`src/rtl/mdio_phy_responder.sv`:
```
// rtl/mdio_phy_responder.sv - MDIO (clause 22) PHY-side management responder
module mdio_phy_responder #(
   parameter logic [4:0]  PHY_ADDR   = 5'd1,
   parameter logic [15:0] PHY_ID1    = 16'h001C,
   parameter logic [15:0] PHY_ID2    = 16'hC915,
   parameter logic [15:0] STATUS_VAL = 16'h7869
) (
   input  logic        clk,
   input  logic        rst,
   input  logic        mdc,
   input  logic        mdio_i,
   output logic        mdio_o,
   output logic        mdio_oe,
   output logic [15:0] ctrl_reg,
   output logic        wr_valid,
   output logic [4:0]  wr_addr,
   output logic [15:0] wr_data,
   output logic        frame_err
);

   localparam logic [15:0] CTRL_RST = 16'h1140;

   typedef enum logic [2:0] {
      IDLE, ST, OP, PHYAD, REGAD, TA, RDATA, WDATA
   } state_t;

   state_t      r_state;
   state_t      w_state_next;
   logic        r_mdc_s1, r_mdc_s2, r_mdc_d;
   logic        r_mdio_s1, r_mdio_s2;
   logic [5:0]  r_pre_cnt;
   logic [4:0]  r_bit_cnt;
   logic [15:0] r_shift;
   logic        r_is_read;
   logic [4:0]  r_regad;
   logic [15:0] r_rdata;
   logic        r_mdio_o, r_mdio_oe;
   logic [15:0] r_ctrl;
   logic [15:0] r_scratch [0:3];
   logic        r_wr_valid, r_frame_err;
   logic [4:0]  r_wr_addr;
   logic [15:0] r_wr_data;

   logic        w_mdc_rise;
   logic        w_bit;
   logic [15:0] w_shift_in;
   logic        w_abort, w_commit, w_read_start, w_read_end;
   logic [15:0] w_read_val;

   assign w_mdc_rise = r_mdc_s2 & ~r_mdc_d;
   assign w_bit      = r_mdio_s2;
   assign w_shift_in = {r_shift[14:0], w_bit};

   assign mdio_o    = r_mdio_o;
   assign mdio_oe   = r_mdio_oe;
   assign ctrl_reg  = r_ctrl;
   assign wr_valid  = r_wr_valid;
   assign wr_addr   = r_wr_addr;
   assign wr_data   = r_wr_data;
   assign frame_err = r_frame_err;

   always_ff @(posedge clk or posedge rst) begin
      if (rst) begin
         r_mdc_s1  <= 1'b0;
         r_mdc_s2  <= 1'b0;
         r_mdc_d   <= 1'b0;
         r_mdio_s1 <= 1'b0;
         r_mdio_s2 <= 1'b0;
      end else begin
         r_mdc_s1  <= mdc;
         r_mdc_s2  <= r_mdc_s1;
         r_mdc_d   <= r_mdc_s2;
         r_mdio_s1 <= mdio_i;
         r_mdio_s2 <= r_mdio_s1;
      end
   end

   always_comb begin
      w_read_val = 16'h0000;
      case (r_regad)
         5'd0:    w_read_val = r_ctrl;
         5'd1:    w_read_val = STATUS_VAL;
         5'd2:    w_read_val = PHY_ID1;
         5'd3:    w_read_val = PHY_ID2;
         5'd4, 5'd5, 5'd6, 5'd7: w_read_val = r_scratch[r_regad[1:0]];
         default: w_read_val = 16'h0000;
      endcase
   end

   always_comb begin
      w_state_next = r_state;
      w_abort      = 1'b0;
      w_commit     = 1'b0;
      w_read_start = 1'b0;
      w_read_end   = 1'b0;
      if (w_mdc_rise) begin
         case (r_state)
            IDLE: if (!w_bit && r_pre_cnt == 6'd32) w_state_next = ST;
            ST: begin
               if (w_bit) w_state_next = OP;
               else       w_abort = 1'b1;
            end
            OP: begin
               if (r_bit_cnt == 5'd1) begin
                  if (w_shift_in[1:0] == 2'b10 || w_shift_in[1:0] == 2'b01)
                     w_state_next = PHYAD;
                  else
                     w_abort = 1'b1;
               end
            end
            PHYAD: begin
               if (r_bit_cnt == 5'd4) begin
                  if (w_shift_in[4:0] != PHY_ADDR) w_abort = 1'b1;
                  else                             w_state_next = REGAD;
               end
            end
            REGAD: if (r_bit_cnt == 5'd4) w_state_next = TA;
            TA: begin
               // Reads start driving at the first TA edge; writes just skip both TA bits
               if (r_is_read) begin
                  w_read_start = 1'b1;
                  w_state_next = RDATA;
               end else if (r_bit_cnt == 5'd1) begin
                  w_state_next = WDATA;
               end
            end
            RDATA: begin
               if (r_bit_cnt == 5'd16) begin
                  w_read_end   = 1'b1;
                  w_state_next = IDLE;
               end
            end
            WDATA: begin
               if (r_bit_cnt == 5'd15) begin
                  w_commit     = 1'b1;
                  w_state_next = IDLE;
               end
            end
            default: w_state_next = IDLE;
         endcase
         if (w_abort) w_state_next = IDLE;
      end
   end

   always_ff @(posedge clk or posedge rst) begin
      if (rst) r_state <= IDLE;
      else     r_state <= w_state_next;
   end

   always_ff @(posedge clk or posedge rst) begin
      if (rst) begin
         r_pre_cnt <= 6'd0;
         r_bit_cnt <= 5'd0;
         r_shift   <= 16'h0000;
         r_is_read <= 1'b0;
         r_regad   <= 5'd0;
      end else if (w_mdc_rise) begin
         r_shift <= w_shift_in;
         if (w_state_next != r_state || r_state == IDLE) r_bit_cnt <= 5'd0;
         else                                            r_bit_cnt <= r_bit_cnt + 5'd1;
         // Preamble count only survives while we stay in IDLE; any frame activity restarts it
         if (r_state == IDLE && w_state_next == IDLE) begin
            if (!w_bit)                    r_pre_cnt <= 6'd0;
            else if (r_pre_cnt != 6'd32)   r_pre_cnt <= r_pre_cnt + 6'd1;
         end else begin
            r_pre_cnt <= 6'd0;
         end
         if (r_state == OP && r_bit_cnt == 5'd1) r_is_read <= w_shift_in[1];
         if (r_state == REGAD && r_bit_cnt == 5'd4) r_regad <= w_shift_in[4:0];
      end
   end

   always_ff @(posedge clk or posedge rst) begin
      if (rst) begin
         r_mdio_o  <= 1'b1;
         r_mdio_oe <= 1'b0;
         r_rdata   <= 16'h0000;
      end else if (w_read_start) begin
         r_mdio_oe <= 1'b1;
         r_mdio_o  <= 1'b0;
         r_rdata   <= w_read_val;
      end else if (w_read_end || w_abort) begin
         r_mdio_oe <= 1'b0;
         r_mdio_o  <= 1'b1;
      end else if (w_mdc_rise && r_state == RDATA) begin
         r_mdio_o <= r_rdata[15];
         r_rdata  <= {r_rdata[14:0], 1'b0};
      end
   end

   always_ff @(posedge clk or posedge rst) begin
      if (rst) begin
         r_ctrl      <= CTRL_RST;
         for (int i = 0; i < 4; i++) r_scratch[i] <= 16'h0000;
         r_wr_valid  <= 1'b0;
         r_frame_err <= 1'b0;
         r_wr_addr   <= 5'd0;
         r_wr_data   <= 16'h0000;
      end else begin
         r_wr_valid  <= w_commit;
         r_frame_err <= w_abort;
         if (w_commit) begin
            r_wr_addr <= r_regad;
            r_wr_data <= w_shift_in;
            if (r_regad == 5'd0) begin
               // Soft reset is self-clearing: bit 15 is never stored
               if (w_shift_in[15]) begin
                  r_ctrl <= CTRL_RST;
                  for (int i = 0; i < 4; i++) r_scratch[i] <= 16'h0000;
               end else begin
                  r_ctrl <= w_shift_in;
               end
            end else if (r_regad[4:2] == 3'b001) begin
               r_scratch[r_regad[1:0]] <= w_shift_in;
            end
         end
      end
   end

endmodule

```
`config.mk`:
```
export PLATFORM = ihp-sg13g2
export DESIGN_NAME = mdio_phy_responder
export DESIGN_NICKNAME = d
export VERILOG_FILES = /design/src/rtl/mdio_phy_responder.sv
export SDC_FILE = /design/constraint.sdc
export NUM_CORES = 1
export LEC_CHECK = 0
export BUFFER_PORTS_ARGS = -buffer_cell sg13g2_buf_2
export CAP_MARGIN = 40
export CORE_MARGIN = 24
export CORE_UTILIZATION = 44
export DETAILED_ROUTE_END_ITERATION = 12
export PLACE_DENSITY_LB_ADDON = 0.15
export SYNTH_ARGS = -nofsm -noshare
export SYNTH_HDL_FRONTEND = slang
export SYNTH_SLANG_ARGS = --single-unit
```
`constraint.sdc`:
```
create_clock -name clk -period 7.5 [get_ports clk]
set_input_delay 1.5 -clock clk [delete_from_list [all_inputs] [get_ports clk]]
set_output_delay 1.5 -clock clk [all_outputs]
set_load 0.05 [all_outputs]
```
# Word level (Yosys, flattened, before mapping)
# Index checks and enable logic that the tools add are counted.
dict set report totals {
  regBits 161
  output_inout_bits 41
  word_cells 136
}
dict set report classes {
  n_addsub 2
  magnitude_cmp 2
  eq_ne 28
  n_mux 54
  n_bitwise 3
  n_reduce_logical 24
}
# operator n
set op_table {}
lappend op_table {{64-bit 2-to-1 mux} 3}
lappend op_table {{16-bit 2-to-1 mux} 6}
lappend op_table {{16-bit case mux with 5 select lines} 1}
lappend op_table {{64-bit bitwise mux} 1}
lappend op_table {{3-bit 2-to-1 mux} 13}
lappend op_table {{16-bit binary-select mux with 2-bit select} 1}
lappend op_table {{16-bit demux with 2-bit select} 1}
lappend op_table {{5-bit by 3-bit equality test with 1-bit output (second input constant)} 5}
lappend op_table {{3-bit case mux with 8 select lines} 1}
lappend op_table {{1-bit 2-to-1 mux} 21}
lappend op_table {{6-bit 2-to-1 mux} 3}
lappend op_table {{15-bit 2-to-1 mux} 1}
lappend op_table {{3-bit equality test (second input constant)} 4}
lappend op_table {{5-bit by 1-bit equality test with 1-bit output (second input constant)} 2}
lappend op_table {{5-bit by 2-bit equality test with 1-bit output (second input constant)} 2}
lappend op_table {{2-bit AND reduction} 5}
lappend op_table {{6-bit by 1-bit adder with 6-bit output (second input constant)} 1}
lappend op_table {{3-bit by 1-bit equality test with 1-bit output (second input constant)} 2}
lappend op_table {{3-bit by 2-bit equality test with 1-bit output (second input constant)} 2}
lappend op_table {{6-bit equality test (second input constant)} 1}
lappend op_table {{1-bit logical AND} 6}
lappend op_table {{3-bit logical NOT} 2}
lappend op_table {{6-bit inequality test (second input constant)} 1}
lappend op_table {{2-bit nonzero test} 3}
lappend op_table {{22 further kinds} 25}

# Logic depth before layout (Yosys ltp)
# Gate-level depths: netlist of run 1.
dict set report depth {
  depth_word 12
  depth_mapped 12
  depth_no_buf 8
}

# Least setup slack after synthesis of run 1
# No wires, ideal clock.
dict set report synth_timing {
  path_kind {reg-to-output}
  startpoint {register r_ctrl[8] (netlist: ctrl_reg[8])}
  endpoint {output ctrl_reg[8]}
  arrival_ps 333
  required_ps 6000
  setup_slack_ps 5667
  path_stages_with_launch 2
  path_buffers 0
  cell_sequence {dfrbpq_1 -> inv_1}
}
# element line
set synth_rtl {}
lappend synth_rtl {{start, declared} 38} ;# logic [15:0] r_ctrl;
lappend synth_rtl {{start signal, assigned} 211} ;# r_ctrl <= w_shift_in;
lappend synth_rtl {{end, declared} 14} ;# output logic [15:0] ctrl_reg,
# No word-level cell between the ends.

==> flow_summary.toml, run 1 <==
[job]
cap_violations = 0

[setup_path]
path_class = "input port to asynchronous set/reset pin"
crit_path_start_kind = "input port"
worstPathArrival_ns = 2.77
worstPathMaxFanout = 8
required_ns = 7.69
crit_path_end_kind = "asynchronous set/reset pin"

[routing]
drt_iter0_drc = 312
vias = 5648
ant_nets = 0
drc = 0
wl_per_cell_um = 32.2
via_per_inst = 6.76
dr.pass1.iters = 4
wirelength_um = 26900

[pwr]
ir_drop_uv = 3370
powerDensity_nw_per_um2 = 144
total_power_mw = 2.25
leakagePower_nw = 1060

[floorplanning]
die-area_um2 = 51300
die_h_um = 227
die_w_um = 227
tapCellCount = 0
rows = 46
start_util_pct = 45.2
core_um2 = 31000
ios = 45

[global_route]
antenna_found_initial = 0
grt_pass1_wl_um = 41700
grt_pass1_vias = 5927
grt_max_degree = 17
grt_overflow_total = 0
track_usage_pct = 7.08

[sta]
fin_crit_sh_pct = 34.4
rsz0062_at_grt = "no"
hold_viol_final = 0
timing.fmax_mhz = 387
worst_slew_pin_slew_ns = 0.458
drv_fanout = 1
setup_viol = 0
fin_ws_ns = 4.92
skew_ns = 0.00408
max_slew_margin_pct = 81.7
min_period_ns = 2.58
fin_tns_setup_ns = 0
final_max_slew_viol_count = 0

[clocking]
clkSinkCount = 160
cts-resized-gates = 0
cts_made_buffers = 49
cts-hold-fix-buffers = 0
htreeDepth = 5
postCtsSetupRepairBufs = 0
ctsRootBufferMaster = "buf_8"
clock_path_buffers = 3
cts_tree = "done"
insertion_delay_ns = 0.37
path_clk_slew_ns = 0.03

[logic_synthesis]
synth_top_area_share_pct = 55.9
yosysMostFrequentCell = "dfrbpq_1"
ys.warnings.count = 1
syn_area_um2 = 14000
yosysUniqueCellTypes = 35
yosysTopAreaCell = "dfrbpq_1"
ys_top_cells_by_count = "dfrbpq_1 (160), nand2_1 (74), o21ai_1 (74)"
netlist_top_cells_area = "dfrbpq_1 (56%), mux2_1 (5.6%), o21ai_1 (4.8%)"
ys_seq_area_share_pct = 55.9
synth_ff_type = "dfrbpq_1"
ys_ff_latch = 160
synth_cells = 739
synth_nets = 743
avgSynthCellArea_um2 = 19.0

[hold_path]
hold_path.class = "flip-flop to flip-flop"

[placed_design]
post-place-ws_ns = 4.52
place.gp.congestion = 0.486
io_buffers = 43
dp_hpwl_um = 20200

[finish]
finalNetCount = 842
largest-register = "r_scratch"
largest_reg_flops = 64
n_antenna_cell = 0
final_core_util_pct = 50.5
syn2layout_area_growth_pct = 11.8
final_layout_size_suffix_gt1_share_pct = 12.7

[status]
status = "finished, violations left"
violations = "fanout limit"
## final cells by class
type / count / area, µm²
clock buffer: 49 / 1500
fill: 1702 / 15400
inverter: 62 / 337
multi-input combinational: 437 / 5000
sequential: 160 / 7840
tie: 1 / 7.26
timing repair buffer: 127 / 1000
## layout by cell type (no fill, tap or decap), types with 12 or more instances in the layout
master	count
nand2_1	74
inv_1	62
buf_8	33
buf_16	16
a21oi_1	14
buf_2	43
dfrbpq_1	160
a22oi_1	58
o21ai_1	74
nand2b_1	25
nor2_1	28
buf_1	84
mux2_1	43
a21o_1	17
nand3_1	12
mux4_1	15
## logic make-up (layout without fill, tap and decap cells)
family,Yosys count,after routing,share of synthesized area (%)
and+or+nand+nor,204,204,13.0
xor gates and xnor gates,1,1,0.103
AOI/OAI and AO/OA,174,174,12.8
other,1,1,0.0517
DFF,160,160,55.9
buffers and inverters,141,238,8.47
muxes,58,58,9.63
## report_power, final
group | total [mW] | switching, mW | internal [mW]
logic | 0.0904 | 0.0505 | 0.0398
registers | 1.26 | 0.0517 | 1.21
clock network | 0.907 | 0.275 | 0.632
## metal layers
| metal | GRT usage (%) | vias up | wire length (µm) |
|---|---|---|---|
| Metal1 | - | 2882 | - |
| Metal2 | 16.0 | 2673 | 12900 |
| Metal3 | 12.6 | 93 | 13300 |
| Metal4 | 0 | 0 | 713 |
| Metal5 | 0 | - | 0 |
## worst paths after layout
path,from,end,slack [ns],depth (start not counted)
worst max-delay path,rst,r_scratch[60]$_DFFE_PP0P_,4.92,7
worst min-delay path,r_mdio_s1$_DFF_PP0_,r_mdio_s2$_DFF_PP0_,0.19,0
worst max register to register,r_mdc_s2$_DFF_PP0_,wr_addr[0]$_DFFE_PP0P_,5.17,9
worst min register to register,r_mdio_s1$_DFF_PP0_,r_mdio_s2$_DFF_PP0_,0.19,0
max in group clk,r_mdc_s2$_DFF_PP0_,wr_addr[0]$_DFFE_PP0P_,5.17,9
min in group asynchronous,rst,r_mdc_s1$_DFF_PP0_,1.56,3
## critical path: stages
cell,delay [ns]
buf_2,0.06
inv_1,0.04
buf_1,0.18
buf_1,0.24
buf_1,0.25
buf_1,0.25
buf_1,0.25
## metrics by stage
stage	cells	area [µm²]	hold WS [ns]
finish	836	15700	0.189
global route	836	15700	0.190
CTS	836	15700	0.191
detailed placement	787	14200	0.184
global placement	787	14200	0.186
floorplan	739	14000	0.184
No activity file was read; power rests on OpenSTA's default activity.
==> run 2, diff against run 1 <==
Clock period 7.5 ns to 2.7 ns, I/O delays scaled along.
==> flow_summary.toml, run 2 (synthesis gave the netlist of run 1 again) <==
[status]
status = "finished, violations left"
violations = "fanout limit"

[floorplanning]
core_um2 = 31000
start_util_pct = 45.2
die_w_um = 227
tapCellCount = 0
rows = 46
die_h_um = 227
ios = 45
die-area_um2 = 51300

[finish]
largest_reg_flops = 64
final_cell_mix = "dfrbpq_1 (160), buf_1 (88), nand2_1 (74), o21ai_1 (74), inv_1 (61)"
final_core_util_pct = 50.7
largest-register = "r_scratch"
n_antenna_cell = 0
finalNetCount = 848
fin_cells = 842
fill_cells = 1749
syn2layout_area_growth_pct = 12.1
finalInstanceArea_um2 = 15700
final_common_cell = "dfrbpq_1"
final_layout_size_suffix_gt1_share_pct = 12.9

[global_route]
grt_max_degree = 17
grt_overflow_total = 0
grt_pass1_wl_um = 41900
antenna_found_initial = 0
track_usage_pct = 7.10
grt_pass1_vias = 6153

[pwr]
swShare_pct = 17.0
powerDensity_nw_per_um2 = 399
seq_power_share_pct = 55.6
total_power_mw = 6.28
power_frac_comb_pct = 4.0
internal_power_mw = 5.21
power_switching_mw = 1.07
pwr-share-clk_pct = 40.4
leakagePower_nw = 1050
ir_drop_uv = 6920

[placed_design]
placed_area_um2 = 14200
post-place-ws_ns = 0.691
io_buffers = 43
place.gp.congestion = 0.488
dpl.cell_count = 793
dp_hpwl_um = 20200

[routing]
wl_per_cell_um = 32.2
vias = 5716
wirelength_um = 27100
drc = 0
dr.pass1.iters = 4
ant_nets = 0
via_per_inst = 6.79
drt_iter0_drc = 227

[sta]
fin_ws_ns = 0.645
rsz0062_at_grt = "no"
setup_viol = 0
worst_slew_pin_slew_ns = 0.520
final_max_slew_viol_count = 0
timing.fmax_mhz = 487
drv_fanout = 1
fin_crit_sh_pct = 76.1
max_slew_margin_pct = 79.3
hold_viol_final = 0
whs_ns = 0.189
skew_ns = 0.00700
min_period_ns = 2.06
fin_tns_setup_ns = 0

[setup_path]
cpMostUsedCell = "nor4_1"
worstPathArrival_ns = 2.31
worst-path-buf-inv = 1
reg2reg_to = "r_bit_cnt[2]$_DFFE_PP0P_"
cpPeakStageDelay_ns = 0.34
crit_path_start_kind = "flip-flop"
r2r_slack_ns = 0.64
path_cells = "buf_1 > nand2b_1 > nor4_1 > nand3b_1 > a221oi_1 > nor4_1 > o21ai_1 > nor3_1 > a21o_1"
r2r_start = "r_mdio_s2$_DFF_PP0_"
worstPathMaxFanout = 8
cp_top_family = "simple AND/OR/NAND/NOR gates"
path_class = "flip-flop to flip-flop"
crit_cells = 9
required_ns = 2.96
crit_path_end_kind = "flip-flop"
reg2reg_depth = 9
slowest_stage = "o21ai_1"

[clocking]
cts-resized-gates = 0
insertion_delay_ns = 0.37
cts_tree = "done"
postCtsSetupRepairBufs = 0
cts-hold-fix-buffers = 0
htreeDepth = 5
clkSinkCount = 160
path_clk_slew_ns = 0.03
clock_path_buffers = 3
ctsRootBufferMaster = "buf_8"
cts_made_buffers = 49

[hold_path]
min_from = "r_mdio_s1$_DFF_PP0_"
holdPathStages = 0
hold_path.class = "flip-flop to flip-flop"
hold_end = "r_mdio_s2$_DFF_PP0_"

[job]
cap_violations = 0
==> run 2: cell count changes in the layout (fill, tap and decap cells not counted), sizes merged <==
cell / previous run / this run
buf: 176 / 182
==> run 2: layout make-up <==
class / instances / area [µm²] / area share [%]
Sequential cell: 160 / 7840 / 49.8
Multi-Input combinational cell: 437 / 5000 / 31.8
Clock buffer: 49 / 1500 / 9.56
Timing Repair Buffer: 133 / 1050 / 6.65
Inverter: 62 / 339 / 2.16
Tie cell: 1 / 7.26 / 0.0461
==> run 2: power groups by stage <==
| stage | registers [mW] | clock network [mW] | logic, mW |
|---|---|---|---|
| 6_report | 3.49 | 2.54 | 0.253 |
| 5_1_grt | 3.52 | 2.67 | 0.280 |
| 4_1_cts | 3.50 | 2.56 | 0.254 |
| 3_5_place_dp | 3.53 | 0 | 0.253 |
| 3_3_place_gp | 3.52 | 0 | 0.250 |
| 2_1_floorplan | 3.40 | 0 | 0.287 |
==> run 2: how the worst max path moves through the flow <==
| stage | start | to | slack [ns] |
|---|---|---|---|
| final | r_mdio_s2$_DFF_PP0_ | r_bit_cnt[2]$_DFFE_PP0P_ | 0.64 |
| after global routing | r_mdio_s2$_DFF_PP0_ | r_rdata[12]$_DFFE_PP0P_ | 0.48 |
| after CTS | r_mdio_s2$_DFF_PP0_ | r_rdata[12]$_DFFE_PP0P_ | 0.67 |
| after detailed placement | r_mdio_s2$_DFF_PP0_ | r_rdata[12]$_DFFE_PP0P_ | 0.69 |
| after global placement | r_mdio_s2$_DFF_PP0_ | r_bit_cnt[4]$_DFFE_PP0P_ | 0.75 |
| after floorplan | rst | ctrl_reg[0]$_DFFE_PP0P_ | 0.56 |
==> run 2: routing by layer <==
metal	track usage, %	wire, µm	part of all wire [%]	vias up
Metal5	0	63	0.23	-
Metal4	0.0683	699	2.6	9
Metal3	12.8	13500	50	116
Metal2	15.8	12900	47	2686
Metal1	-	-	-	2905
==> run 3, diff against run 2 <==
Clock period 2.7 ns to 2.1 ns, I/O delays scaled along.
==> flow_summary.toml, run 3 (synthesis gave the netlist of run 1 again) <==
[finish]
multi_input_area_um2 = 5000
finalInstanceArea_um2 = 15800
fin_cells = 848
largest_reg_flops = 64
n_antenna_cell = 0
final_core_util_pct = 50.8
final_common_cell = "dfrbpq_1"
syn2layout_area_growth_pct = 12.4
ff_latch_area_um2 = 7840
final_layout_size_suffix_gt1_share_pct = 13.0
final_cell_mix = "dfrbpq_1 (160), buf_1 (93), nand2_1 (74), o21ai_1 (74), inv_1 (61)"
fill_cells = 1708
largest-register = "r_scratch"
finalNetCount = 854

[sta]
hold_viol_final = 0
max_slew_margin_pct = 84.4
fin_ws_ns = 0.242
final_max_slew_viol_count = 0
rsz0062_at_grt = "no"
min_period_ns = 1.86
setup_viol = 0
fin_tns_setup_ns = 0
timing.fmax_mhz = 538
skew_ns = 0.0153
drv_fanout = 1
fin_crit_sh_pct = 88.5
worst_slew_pin_slew_ns = 0.391

[global_route]
grt_pass1_wl_um = 42100
grt_pass1_vias = 5927
grt_overflow_total = 0
track_usage_pct = 7.13
antenna_found_initial = 0
grt_max_degree = 17

[routing]
wirelength_um = 27300
drt-metal2-wl_um = 13400
maxUsedRoutingLayer = "Metal4"
drt_iter0_drc = 215
wl_per_cell_um = 32.2
vias = 5812
via_per_inst = 6.85
dr.pass1.iters = 5
dr_wl_metal3_um = 13200
wl_metal4_um = 651
drc = 0
ant_nets = 0

[floorplanning]
tapCellCount = 0
die_w_um = 227
start_util_pct = 45.2
ios = 45
die-area_um2 = 51300
rows = 46
die_h_um = 227
core_um2 = 31000

[pwr]
powerDensity_nw_per_um2 = 511
leakagePower_nw = 1050
ir_drop_uv = 11300

[clocking]
insertion_delay_ns = 0.38
clock_path_buffers = 3
cts_made_buffers = 49
cts-hold-fix-buffers = 0
ctsRootBufferMaster = "buf_8"
clkSinkCount = 160
cts-resized-gates = 0
postCtsSetupRepairBufs = 0
htreeDepth = 5
path_clk_slew_ns = 0.02
cts_tree = "done"

[placed_design]
post-place-ws_ns = 0.321
placed_area_um2 = 14300
place.gp.congestion = 0.516
dpl.cell_count = 799
dp_hpwl_um = 20500
io_buffers = 43

[hold_path]
min_from = "mdio_i"
hold_path.class = "input port to flip-flop"

[setup_path]
path_class = "flip-flop to flip-flop"
cp-startpoint = "r_state[0]$_DFF_PP0_"
required_ns = 2.35
crit_path_start_kind = "flip-flop"
crit_path_end_kind = "flip-flop"
r2r_start = "r_state[0]$_DFF_PP0_"
worstPathMaxFanout = 8
worstPathArrival_ns = 2.11

[status]
status = "finished, violations left"
violations = "fanout limit"

[job]
cap_violations = 0
[run 3: final cells by class]
| class | instances | area share (%) |
|---|---|---|
| clock buffers | 49 | 9.53 |
| inverters | 62 | 2.15 |
| multi-input cells | 437 | 31.7 |
| flip-flops and latches | 160 | 49.7 |
| tie cells | 1 | 0.0460 |
| repair buffers | 139 | 6.92 |
[run 3: report_power, final]
part / switching [mW] / internal, mW / total [mW]
Clock: 0.992 / 2.26 / 3.25
Combinational: 0.181 / 0.144 / 0.325
Sequential: 0.183 / 4.30 / 4.49
Total: 1.36 / 6.71 / 8.06
[run 3: final timing paths]
kind                                             endpoint  slack (ns)  cells past startpoint
worst max-delay path              r_rdata[13]$_DFFE_PP0P_        0.24                      9
worst min-delay path                  r_mdio_s1$_DFF_PP0_        0.15                      1
worst max register to register    r_rdata[13]$_DFFE_PP0P_        0.24                      9
worst min register to register        r_mdio_s2$_DFF_PP0_        0.20                      0
max in group asynchronous            r_state[0]$_DFF_PP0_        1.13                      4
min in group asynchronous       r_scratch[51]$_DFFE_PP0P_        0.46                      3
[run 3: stage by stage]
stage               total power [mW]  hold slack (ns)
floorplan                       4.73            0.184
global placement                4.84            0.192
detailed placement              4.86            0.199
CTS                             8.09            0.123
global route                    8.30            0.125
finish                          8.06            0.149
[run 3: metal layers]
metal / global-route usage (%) / up-vias
Metal1: - / 2918
Metal2: 16.3 / 2783
Metal3: 12.4 / 111
Metal4: 0.145 / 0
Metal5: 0 / -
[run 3: worst max-delay path, cell delays in order, from the launching register on]
cell and delay, ns:
dfrbpq_1 0.25, inv_1 0.12, nor4_1 0.26, a22oi_1 0.13, o21ai_1 0.19, a22oi_1 0.15, o21ai_1 0.19, buf_1 0.26
nor3_2 0.08, a21o_1 0.11
